## src/rtl/input_debouncer_pkg.sv

```systemverilog
// Shared types and constants for the input debouncer slice.
package debounce_pkg;

    typedef enum logic [1:0] {
        IDLE_LOW  = 2'd0,
        WAIT_HIGH = 2'd1,
        IDLE_HIGH = 2'd2,
        WAIT_LOW  = 2'd3
    } deb_state_t;

    localparam int unsigned DEB_SYNC_STAGES = 2;

endpackage

```

## src/rtl/input_debouncer_if.sv

```systemverilog
// Signal bundle between the raw input source and the debouncer.
interface input_debouncer_if;
    import debounce_pkg::*;

    logic din;
    logic dout;
    logic rise_pulse;
    logic fall_pulse;
    logic busy;

    modport master (
        output din,
        input  dout,
        input  rise_pulse,
        input  fall_pulse,
        input  busy
    );

    modport slave (
        input  din,
        output dout,
        output rise_pulse,
        output fall_pulse,
        output busy
    );
endinterface

```

## src/rtl/input_debouncer_sync.sv

```systemverilog
// Two-flop synchronizer for an asynchronous level input.
module sync_2ff
    import debounce_pkg::*;
(
    input  logic clk,
    input  logic reset,
    input  logic d,
    output logic q
);
    logic s1;

    // Shift the raw input through two flops to resolve metastability.
    always_ff @(posedge clk or posedge reset) begin
        if (reset) begin
            s1 <= 1'b0;
            q  <= 1'b0;
        end else begin
            s1 <= d;
            q  <= s1;
        end
    end
endmodule

```

## src/rtl/input_debouncer.sv

```systemverilog
// Debouncer: synchronizes a bouncy input, qualifies each level change over
// STABLE_CYCLES synced samples and emits registered edge pulses.
module input_debouncer
    import debounce_pkg::*;
#(
    parameter int unsigned STABLE_CYCLES = 4,
    parameter int unsigned CNT_W         = $clog2(STABLE_CYCLES + 1)
) (
    input  logic               clk,
    input  logic               reset,
    input_debouncer_if.slave   bus
);
    if (STABLE_CYCLES < 2) begin : g_param_check
        $fatal(1, "input_debouncer: STABLE_CYCLES must be at least 2");
    end

    localparam logic [CNT_W-1:0] CNT_LAST = CNT_W'(STABLE_CYCLES - 1);

    logic             s2;
    deb_state_t       state, state_nxt;
    logic [CNT_W-1:0] cnt, cnt_nxt;
    logic             dout_r, dout_nxt;
    logic             rise_r, rise_nxt;
    logic             fall_r, fall_nxt;

    sync_2ff u_sync (
        .clk   (clk),
        .reset (reset),
        .d     (bus.din),
        .q     (s2)
    );

    // Next-state: count consecutive synced samples that disagree with dout.
    always_comb begin
        state_nxt = state;
        cnt_nxt   = '0;
        dout_nxt  = dout_r;
        rise_nxt  = 1'b0;
        fall_nxt  = 1'b0;
        unique case (state)
            IDLE_LOW: begin
                if (s2) begin
                    state_nxt = WAIT_HIGH;
                    cnt_nxt   = CNT_W'(1);
                end
            end
            WAIT_HIGH: begin
                if (!s2) begin
                    state_nxt = IDLE_LOW;
                end else if (cnt == CNT_LAST) begin
                    state_nxt = IDLE_HIGH;
                    dout_nxt  = 1'b1;
                    rise_nxt  = 1'b1;
                end else begin
                    cnt_nxt = cnt + CNT_W'(1);
                end
            end
            IDLE_HIGH: begin
                if (!s2) begin
                    state_nxt = WAIT_LOW;
                    cnt_nxt   = CNT_W'(1);
                end
            end
            WAIT_LOW: begin
                if (s2) begin
                    state_nxt = IDLE_HIGH;
                end else if (cnt == CNT_LAST) begin
                    state_nxt = IDLE_LOW;
                    dout_nxt  = 1'b0;
                    fall_nxt  = 1'b1;
                end else begin
                    cnt_nxt = cnt + CNT_W'(1);
                end
            end
            default: begin
                state_nxt = IDLE_LOW;
            end
        endcase
    end

    // Register FSM state, qualification counter, level and pulses.
    always_ff @(posedge clk or posedge reset) begin
        if (reset) begin
            state  <= IDLE_LOW;
            cnt    <= '0;
            dout_r <= 1'b0;
            rise_r <= 1'b0;
            fall_r <= 1'b0;
        end else begin
            state  <= state_nxt;
            cnt    <= cnt_nxt;
            dout_r <= dout_nxt;
            rise_r <= rise_nxt;
            fall_r <= fall_nxt;
        end
    end

    assign bus.dout       = dout_r;
    assign bus.rise_pulse = rise_r;
    assign bus.fall_pulse = fall_r;
    assign bus.busy       = (state == WAIT_HIGH) || (state == WAIT_LOW);
endmodule

```

## src/flat_wrapper.sv

```systemverilog
// flat-port wrapper written by rule: the top's interface ports become plain ports
module input_debouncer_flat import debounce_pkg::*;
#(
    parameter int unsigned STABLE_CYCLES = 4,
    parameter int unsigned CNT_W         = $clog2(STABLE_CYCLES + 1)
)
  (clk, reset, bus_din, bus_dout, bus_rise_pulse, bus_fall_pulse, bus_busy);
  input_debouncer_if bus_i ();
  input  logic clk;
  input  logic reset;
  input wire logic [$bits(bus_i.din)-1:0] bus_din;
  output wire logic [$bits(bus_i.dout)-1:0] bus_dout;
  output wire logic [$bits(bus_i.rise_pulse)-1:0] bus_rise_pulse;
  output wire logic [$bits(bus_i.fall_pulse)-1:0] bus_fall_pulse;
  output wire logic [$bits(bus_i.busy)-1:0] bus_busy;
  assign bus_i.din = bus_din;
  assign bus_dout = bus_i.dout;
  assign bus_rise_pulse = bus_i.rise_pulse;
  assign bus_fall_pulse = bus_i.fall_pulse;
  assign bus_busy = bus_i.busy;
  input_debouncer #(.STABLE_CYCLES(STABLE_CYCLES), .CNT_W(CNT_W)) u_core (.clk(clk), .reset(reset), .bus(bus_i));
endmodule
```

## config.mk

```make
export PLATFORM = ihp-sg13g2
export DESIGN_NAME = input_debouncer_flat
export DESIGN_NICKNAME = d
export VERILOG_FILES = /design/src/rtl/input_debouncer_pkg.sv /design/src/rtl/input_debouncer_if.sv /design/src/rtl/input_debouncer_sync.sv /design/src/rtl/input_debouncer.sv /design/src/flat_wrapper.sv
export SDC_FILE = /design/constraint.sdc
export NUM_CORES = 1
export LEC_CHECK = 0
export BUFFER_PORTS_ARGS = -buffer_cell sg13g2_buf_2
export CAP_MARGIN = 10
export CORE_AREA = 20 20 83 86
export CTS_BUF_LIST = sg13g2_buf_8
export DETAILED_ROUTE_END_ITERATION = 8
export DIE_AREA = 0 0 103 106
export HOLD_SLACK_MARGIN = 0.05
export MAX_ROUTING_LAYER = Metal4
export SLEW_MARGIN = 15
export SYNTH_ARGS = -nofsm -noshare
export SYNTH_HDL_FRONTEND = slang
export SYNTH_SLANG_ARGS = --single-unit
```

## constraint.sdc

```tcl
create_clock -name clk -period 1.4 [get_ports clk]
set_input_delay 0.14 -clock clk [delete_from_list [all_inputs] [get_ports clk]]
set_output_delay 0.14 -clock clk [all_outputs]
set_load 0.05 [all_outputs]
```

==> results of run 1 <==
per-stage QoR:
stage | utilization | std cells | hold slack (ps) | instance area [µm²]
5_1_grt | 0.224 | 42 | 98.3 | 844
4_1_cts | 0.224 | 42 | 99.0 | 844
3_3_place_gp | 0.205 | 39 | 184 | 773
2_1_floorplan | - | 32 | 172 | 711
3_5_place_dp | 0.205 | 39 | 189 | 773
6_report | 0.224 | 42 | 104 | 844
kinds of logic after synthesis:
| logic type | share of synthesized area |
|---|---|
| compound gates | 0.0510 |
| xor+xnor | 0.0612 |
| flops | 0.689 |
| buf+inv | 0.0230 |
| simple gates | 0.176 |
flip-flops by register name, summed over array words and instances (netlist names):
name                   cells
u_core.cnt                 3
u_core.bus.rise_pulse      1
u_core.u_sync.q            1
u_core.bus.dout            1
u_core.state               2
u_core.bus.fall_pulse      1
u_core.u_sync.s1           1
power groups by stage:
stage / clock (W) / sequential (W) / combinational [W]
after floorplan: 0 / 0.000527 / 0.0000800
after global placement: 0 / 0.000506 / 0.000137
after detailed placement: 0 / 0.000511 / 0.000138
after CTS: 0.000229 / 0.000507 / 0.000139
after global routing: 0.000237 / 0.000514 / 0.000149
final: 0.000224 / 0.000507 / 0.000136
layout by cell type, fill, tap and decap left out, drive strengths merged:
master,n
a21oi,1
and3,1
and4,1
buf,10
dfrbpq,10
inv,3
nand2,1
nand2b,1
nand3,1
nand4,2
nor2,2
nor2b,2
nor4,1
o21ai,3
xnor2,1
xor2,2
final timing paths:
check	endpoint	slack, ps
worst min-delay path	u_core.u_sync.s1$_DFF_PP0_	100
worst max-delay path	u_core.bus.dout$_DFFE_PP0P_	700
max in group asynchronous	u_core.bus.fall_pulse$_DFF_PP0_	880
min in group asynchronous	u_core.u_sync.s1$_DFF_PP0_	250
worst min register to register	u_core.u_sync.q$_DFF_PP0_	190
worst max register to register	u_core.bus.dout$_DFFE_PP0P_	700
per-layer routing:
metal / part of all wire / global-route usage / vias to the layer above
Metal1: - / - / 138
Metal2: 0.48 / 0.0317 / 103
Metal4: 0.036 / 0 / 0
Metal5: 0 / - / -
Metal3: 0.49 / 0.0260 / 6
layout make-up:
cell class / count / share of cell area
Clock buffer: 3 / 0.0839
Sequential cell: 10 / 0.581
Multi-Input combinational cell: 19 / 0.243
Inverter: 3 / 0.0194
Timing Repair Buffer: 7 / 0.0731
==> results.json, run 1 <==
{
  "place.port_buffers": 6,
  "multiInputGateArea_um2": 205,
  "yosys-top-cells-count": "dfrbpq_1 (10), inv_1 (3), o21ai_1 (3)",
  "clock_latency_ps": 120,
  "metal3_length_um": 469,
  "max_freq_mhz": 1430,
  "critPathKind": "reg -> reg",
  "leakage_nw": 187,
  "setup_tns_ps": 0,
  "status": "complete, no violations",
  "ff2ff_path_depth": 3,
  "tritoncts": "done",
  "synth_top_flop_cell": "dfrbpq_1",
  "syn-num-nets": 35,
  "grt_first_pass_wirelength_mm": 1.45,
  "finalWeightedCongestion": 0.606,
  "relSlewSlack": 0.915,
  "clock_power_share": 0.258,
  "crit-reg2reg-launch": "u_core.u_sync.q$_DFF_PP0_",
  "combPwrFrac": 0.157,
  "wl_metal4_um": 35,
  "power_density_mw_per_mm2": 1030,
  "drt-metal2-wl_um": 460,
  "yosysMostFrequentCell": "dfrbpq_1",
  "synth.area.top_cells": "dfrbpq_1 (69%), xor2_1 (4.1%), o21ai_1 (3.8%)",
  "cts-root-buf": "buf_8",
  "whs_path_depth": 1,
  "clkTransAtPathRegs_ps": 20,
  "cp_top_family": "simple AND/OR/NAND/NOR gates",
  "hold_viol": 0,
  "post_drt_wl_per_cell_um": 23.0,
  "crit_path_start_kind": "flip-flop",
  "critical_path_depth": 3,
  "grt_antenna_before_repair": 0,
  "routed_wl_um": 965,
  "drv_fanout": 0,
  "netlist_instances": 32,
  "fin_nets": 47,
  "via_per_inst": 5.88,
  "p_int_w": 0.000678,
  "ys_seq_area_frac": 0.689,
  "cp_max_fo": 6,
  "rsz0062_at_grt": "no",
  "worstMarginPinSlew_ps": 212,
  "vias": 247,
  "antenna_cells": 0,
  "hold_buffers": 0,
  "place_ws_ps": 703,
  "nWellTaps": 0,
  "drtPass1Iterations": 2,
  "htree_num_levels": 1,
  "post-route-period-util": 0.500,
  "cts_buffer_depth": 2,
  "min-delay-path-class": "in -> reg",
  "grt_usage": 0.0200,
  "cp-end-kind": "flip-flop",
  "peakVddDrop_mv": 2.49,
  "place.detailed.hpwl_um": 748,
  "finalPower_w": 0.000867,
  "crit_arrival_ps": 700,
  "seqCellArea_um2": 490,
  "synth_cell_types": 15,
  "ys_ff_latch": 10,
  "mappedNetlistArea_um2": 711,
  "drt_iter0_drc": 21,
  "crit_slowest_cell": "dfrbpq_1",
  "grt_max_degree": 9,
  "cp_cell_sequence": "nor2b_2, nand4_1, nand3_1",
  "hp-start": "bus_din",
  "fp.dieH_um": 106,
  "synth_area_per_cell_um2": 22.2,
  "setup_viol": 0,
  "setup_ws_ps": 700,
  "p_seq_frac": 0.585,
  "clkSinkCount": 10,
  "grt_pass1_vias": 232,
  "top_level_ports": 7,
  "globalRouteOverflowTotal": 0,
  "cts_made_buffers": 3,
  "yosysTopAreaCell": "dfrbpq_1",
  "p_sw_w": 0.000189,
  "drv_cap": 0,
  "core_area_mm2": 0.00377,
  "cts_setup_buffers": 0,
  "syn2layout_area_growth_pct": 18.6,
  "ys_warn_count": 1,
  "critPathLaunch": "u_core.u_sync.q$_DFF_PP0_",
  "worst-path-buf-inv": 0,
  "layout-drive-gt1-share": 0.262,
  "drv_slew": 0,
  "max_stage_delay_ps": 230,
  "synth_top_area_frac": 0.689,
  "postRouteAntennaNets": 0,
  "die_area_mm2": 0.0109,
  "fillers": 264,
  "post-route-min-period_ps": 700,
  "switching_share": 0.218,
  "start_util": 0.188,
  "drc": 0,
  "dieWidth_um": 103,
  "cts_resized": 0,
  "required_ps": 1400,
  "rows": 16,
  "skew_ps": 1.10
}
Note: power is estimated with default switching activity, not from simulation.
==> run 2, diff against run 1 <==
Clock period 1.4 ns to 0.8 ns, I/O delays scaled along.
==> run 2 against run 1 <==
Compared with the run above: sequential cell count unchanged; sequential power up 77%; utilization rose by 0.82 points; clock skew barely moved; total power rose by 78%; wire length is 6.8% higher.
==> results.json, run 2 (synthesis results as in run 1) <==
{
  "status": "complete, no violations",
  "cp_max_fo": 6,
  "clock_latency_ps": 120,
  "cts-root-buf": "buf_8",
  "grt_max_degree": 7,
  "drtPass1Iterations": 2,
  "fp.dieH_um": 106,
  "syn2layout_area_growth_pct": 23.0,
  "clkSinkCount": 10,
  "drv_slew": 0,
  "top_register": "u_core.cnt",
  "cts_buffer_depth": 2,
  "cp-end-kind": "flip-flop",
  "grt_use_metal3": 0.0283,
  "drt-metal2-wl_um": 548,
  "antenna_cells": 0,
  "drc": 0,
  "fillers": 267,
  "postRouteAntennaNets": 0,
  "crit_path_start_kind": "flip-flop",
  "p_sw_w": 0.000342,
  "p_int_w": 0.00120,
  "cts_made_buffers": 3,
  "vias": 255,
  "worst-path-buf-inv": 0,
  "layout-drive-gt1-share": 0.295,
  "largest_register_ffs": 3,
  "fin_nets": 48,
  "place.detailed.hpwl_um": 759,
  "metal3_length_um": 483,
  "top_level_ports": 7,
  "via_per_inst": 5.80,
  "hold_viol": 0,
  "max_stage_delay_ps": 240,
  "finalPower_w": 0.00154,
  "die_area_mm2": 0.0109,
  "required_ps": 800,
  "grt_util_metal4": 0,
  "cp_top_family": "simple AND/OR/NAND/NOR gates",
  "nWellTaps": 0,
  "skew_ps": 0.839,
  "wl_metal4_um": 0,
  "final-instance-count-excl-fill": 44,
  "max_freq_mhz": 1440,
  "core_area_mm2": 0.00377,
  "routed_wl_mm": 1.03,
  "relSlewSlack": 0.947,
  "critPathKind": "reg -> reg",
  "p_seq_frac": 0.581,
  "power_density_mw_per_mm2": 1760,
  "post-route-period-util": 0.868,
  "start_util": 0.188,
  "post_drt_wl_per_cell_um": 23.4,
  "top_usage_layer": "Metal2",
  "min-delay-path-class": "reg -> reg",
  "tritoncts": "done",
  "final_common_cell": "dfrbpq_1",
  "globalRouteOverflowTotal": 0,
  "reg.largest.list": "u_core.cnt: 3 flops, u_core.state: 2 flops",
  "worstMarginPinSlew_ps": 133,
  "clkTransAtPathRegs_ps": 20,
  "combPwrFrac": 0.158,
  "dieWidth_um": 103,
  "crit_arrival_ps": 700,
  "grt_antenna_before_repair": 0,
  "switching_share": 0.222,
  "htree_num_levels": 1,
  "grt_first_pass_wirelength_mm": 1.60,
  "crit_slowest_cell": "dfrbpq_1",
  "grt_pass1_vias": 259,
  "place.port_buffers": 6,
  "setup_viol": 0,
  "drv_cap": 0,
  "grt_usage": 0.0225,
  "clock_power_share": 0.261,
  "setup_tns_ps": 0,
  "finalWeightedCongestion": 0.607,
  "seqCellArea_um2": 492,
  "drv_fanout": 0,
  "cts_setup_buffers": 0,
  "drt_iter0_drc": 17,
  "leakage_nw": 185,
  "cts_resized": 0,
  "rsz0062_at_grt": "no",
  "rows": 16,
  "dp_cells": 39,
  "post-route-min-period_ps": 694,
  "use_metal2": 0.0368,
  "peakVddDrop_mv": 5.33,
  "multiInputGateArea_um2": 205,
  "mostFrequentLayoutCells": "dfrbpq_1 (9), buf_2 (6), inv_1 (4)",
  "hold_buffers": 1,
  "cp_cell_sequence": "nor2b_2, nand4_1, nand3_1",
  "reg2reg_slack_ps": 110
}
==> run 2: final cells by class <==
class                      instances  share of cell area
inverter                           3              0.0187
multi-input combinational         19               0.234
sequential                        10               0.562
clock buffer                       3              0.0809
clock inverter                     1             0.00622
timing repair buffer               8              0.0975
==> run 2: path summary, 6_finish.rpt <==
check	endpoint	startpoint	cells past startpoint
worst min-delay path	u_core.u_sync.q$_DFF_PP0_	u_core.u_sync.s1$_DFF_PP0_	0
max in group asynchronous	u_core.state[1]$_DFFE_PP0P_	reset	3
worst max register to register	u_core.bus.dout$_DFFE_PP0P_	u_core.u_sync.q$_DFF_PP0_	3
min in group asynchronous	u_core.state[0]$_DFFE_PP0P_	reset	2
worst max-delay path	u_core.bus.dout$_DFFE_PP0P_	u_core.u_sync.q$_DFF_PP0_	3
worst min register to register	u_core.u_sync.q$_DFF_PP0_	u_core.u_sync.s1$_DFF_PP0_	0
==> run 2: per-layer routing <==
| layer | vias to the layer above | part of all wire |
|---|---|---|
| Metal5 | - | 0 |
| Metal3 | 0 | 0.47 |
| Metal1 | 140 | - |
| Metal4 | 0 | 0 |
| Metal2 | 115 | 0.53 |
==> run 2: through the flow <==
stage,util,hold slack (ps),cell area [µm²],setup slack [ps]
detailed placement,0.207,173,782,114
CTS,0.232,194,875,106
global placement,0.207,172,782,134
floorplan,-,112,713,85.1
global route,0.232,195,875,23.7
finish,0.232,194,875,106
==> run 2: power groups by stage <==
stage / Combinational (W) / Sequential (W) / Clock [W]
6_report: 0.000244 / 0.000896 / 0.000402
4_1_cts: 0.000248 / 0.000896 / 0.000411
3_3_place_gp: 0.000243 / 0.000893 / 0
2_1_floorplan: 0.000140 / 0.000928 / 0
5_1_grt: 0.000265 / 0.000907 / 0.000431
3_5_place_dp: 0.000244 / 0.000901 / 0
==> run 3, diff against run 2 <==
Settings changed: REMOVE_ABC_BUFFERS set to 1.
==> run 3 against run 2 <==
Compared with the run above: sequential share of layout area rose by 0.62 points; wire length down 1.4%; via count rose by 3.1%; largest cell class unchanged; sequential power is 1% lower; critical path type unchanged; final area down 1.5%; clock-buffer cell count unchanged; first-iteration DRC count rose by 71%; clock power is 2% lower; sequential cell count unchanged; total power fell by 0.76%; register-to-register slack worse by 30 ps; final cell count shrank 2.3%.
==> results.json, run 3 (synthesis results as in run 1) <==
{
  "status": "complete, no violations",
  "peakVddDrop_mv": 6.37,
  "drt_iter0_drc": 29,
  "clkSinkCount": 10,
  "cts_setup_buffers": 0,
  "globalRouteOverflowTotal": 0,
  "start_util": 0.188,
  "place.detailed.hpwl_um": 776,
  "rsz0062_at_grt": "no",
  "antenna_cells": 0,
  "largest_register_ffs": 3,
  "drtPass1Iterations": 4,
  "final-instance-count-excl-fill": 43,
  "tritoncts": "done",
  "hold_buffers": 1,
  "fin_nets": 48,
  "cts_resized": 0,
  "nWellTaps": 0,
  "vias": 263,
  "r2r_end": "u_core.bus.dout$_DFFE_PP0P_",
  "reg2reg_slack_ps": 80,
  "mostFrequentLayoutCells": "dfrbpq_1 (10), buf_2 (7), inv_1 (3), o21ai_1 (3), buf_8 (3)",
  "core_area_mm2": 0.00377,
  "setup_ws_ps": 76.4,
  "post_drt_wl_per_cell_um": 23.7,
  "cp_max_fo": 5,
  "final_util": 0.228,
  "rows": 16,
  "worstMarginPinSlew_ps": 130,
  "hold_viol": 0,
  "setup_viol": 0,
  "drv_cap": 0,
  "routed_wl_mm": 1.02,
  "via_per_inst": 6.12,
  "required_ps": 800,
  "fp.dieH_um": 106,
  "htree_num_levels": 1,
  "cts_buffer_depth": 2,
  "cts-root-buf": "buf_8",
  "power_density_mw_per_mm2": 1780,
  "drv_fanout": 0,
  "place_ws_ps": 83.9,
  "postRouteAntennaNets": 0,
  "final_common_cell": "dfrbpq_1",
  "cts_made_buffers": 3,
  "critPathKind": "reg -> reg",
  "skew_ps": 0.192,
  "fin_area_um2": 862,
  "max_freq_mhz": 1380,
  "top_level_ports": 7,
  "die_area_mm2": 0.0109,
  "relSlewSlack": 0.948,
  "drc": 0,
  "crit-reg2reg-launch": "u_core.cnt[0]$_DFF_PP0_",
  "dieWidth_um": 103,
  "place.port_buffers": 6,
  "syn2layout_area_growth_pct": 21.2,
  "placed_cell_area_um2": 775,
  "reg.largest.list": "u_core.cnt: 3 flops, u_core.state: 2 flops",
  "grt_usage": 0.0203,
  "post-route-min-period_ps": 724,
  "grt_antenna_before_repair": 0,
  "grt_max_degree": 9,
  "cp-end-kind": "flip-flop",
  "finalWeightedCongestion": 0.605,
  "crit_arrival_ps": 720,
  "grt_first_pass_wirelength_mm": 1.51,
  "crit_path_start_kind": "flip-flop",
  "clkTransAtPathRegs_ps": 20,
  "top_register": "u_core.cnt",
  "leakage_nw": 186,
  "min-delay-path-class": "in -> async",
  "grt_pass1_vias": 269,
  "layout-drive-gt1-share": 0.279,
  "drv_slew": 0,
  "post-route-period-util": 0.905,
  "clock_latency_ps": 120,
  "dp_cells": 39,
  "ff2ff_path_depth": 3,
  "fillers": 264
}
==> run 3: changes by cell type in the layout (fill, tap and decap cells not counted) <==
cell,delta
buf_2,+1
dfrbpq_1,+1
dfrbpq_2,-1
inv_1,-1
buf_4,-1
==> run 3: area by class of cell <==
class	instances	area [µm²]	area share
sequential	10	490	0.568
multi-input combinational	19	205	0.238
timing repair buffer	8	79.8	0.0926
clock buffer	3	70.8	0.0821
inverter	3	16.3	0.0189
==> run 3: through the flow <==
step,hold WS [ps],power [W],setup TNS [ps]
6_report,190,0.00153,0
2_1_floorplan,112,0.00106,-19.8
4_1_cts,191,0.00154,0
3_3_place_gp,171,0.00113,0
3_5_place_dp,173,0.00114,0
5_1_grt,198,0.00159,0
==> run 3: how the worst max path moves through the flow <==
| stage | end | slack, ps | start |
|---|---|---|---|
| 3_5_place_dp | u_core.bus.dout$_DFFE_PP0P_ | 80 | u_core.cnt[0]$_DFF_PP0_ |
| 3_3_place_gp | u_core.bus.dout$_DFFE_PP0P_ | 110 | u_core.u_sync.q$_DFF_PP0_ |
| 2_1_floorplan | u_core.bus.dout$_DFFE_PP0P_ | -20 | u_core.state[0]$_DFFE_PP0P_ |
| 4_1_cts | u_core.bus.dout$_DFFE_PP0P_ | 90 | u_core.cnt[0]$_DFF_PP0_ |
| 5_1_grt | u_core.bus.dout$_DFFE_PP0P_ | 10 | u_core.cnt[0]$_DFF_PP0_ |
| 6_report | u_core.bus.dout$_DFFE_PP0P_ | 80 | u_core.cnt[0]$_DFF_PP0_ |
==> run 3: critical path: stages (launching register included) <==
cell	delay [ps]
dfrbpq_1	220
nand2_1	140
o21ai_1	140
nand3_1	90
==> run 3: routing by layer <==
| layer | wire, µm | up-vias | track usage |
|---|---|---|---|
| Metal5 | 0 | - | - |
| Metal1 | - | 140 | - |
| Metal3 | 502 | 7 | 0.0286 |
| Metal2 | 494 | 116 | 0.0290 |
| Metal4 | 19 | 0 | 0 |
==> run 3: report_power, final <==
group          switching (W)  internal (W)
combinational       0.000145      0.000105
sequential         0.0000772      0.000809
clock               0.000118      0.000275
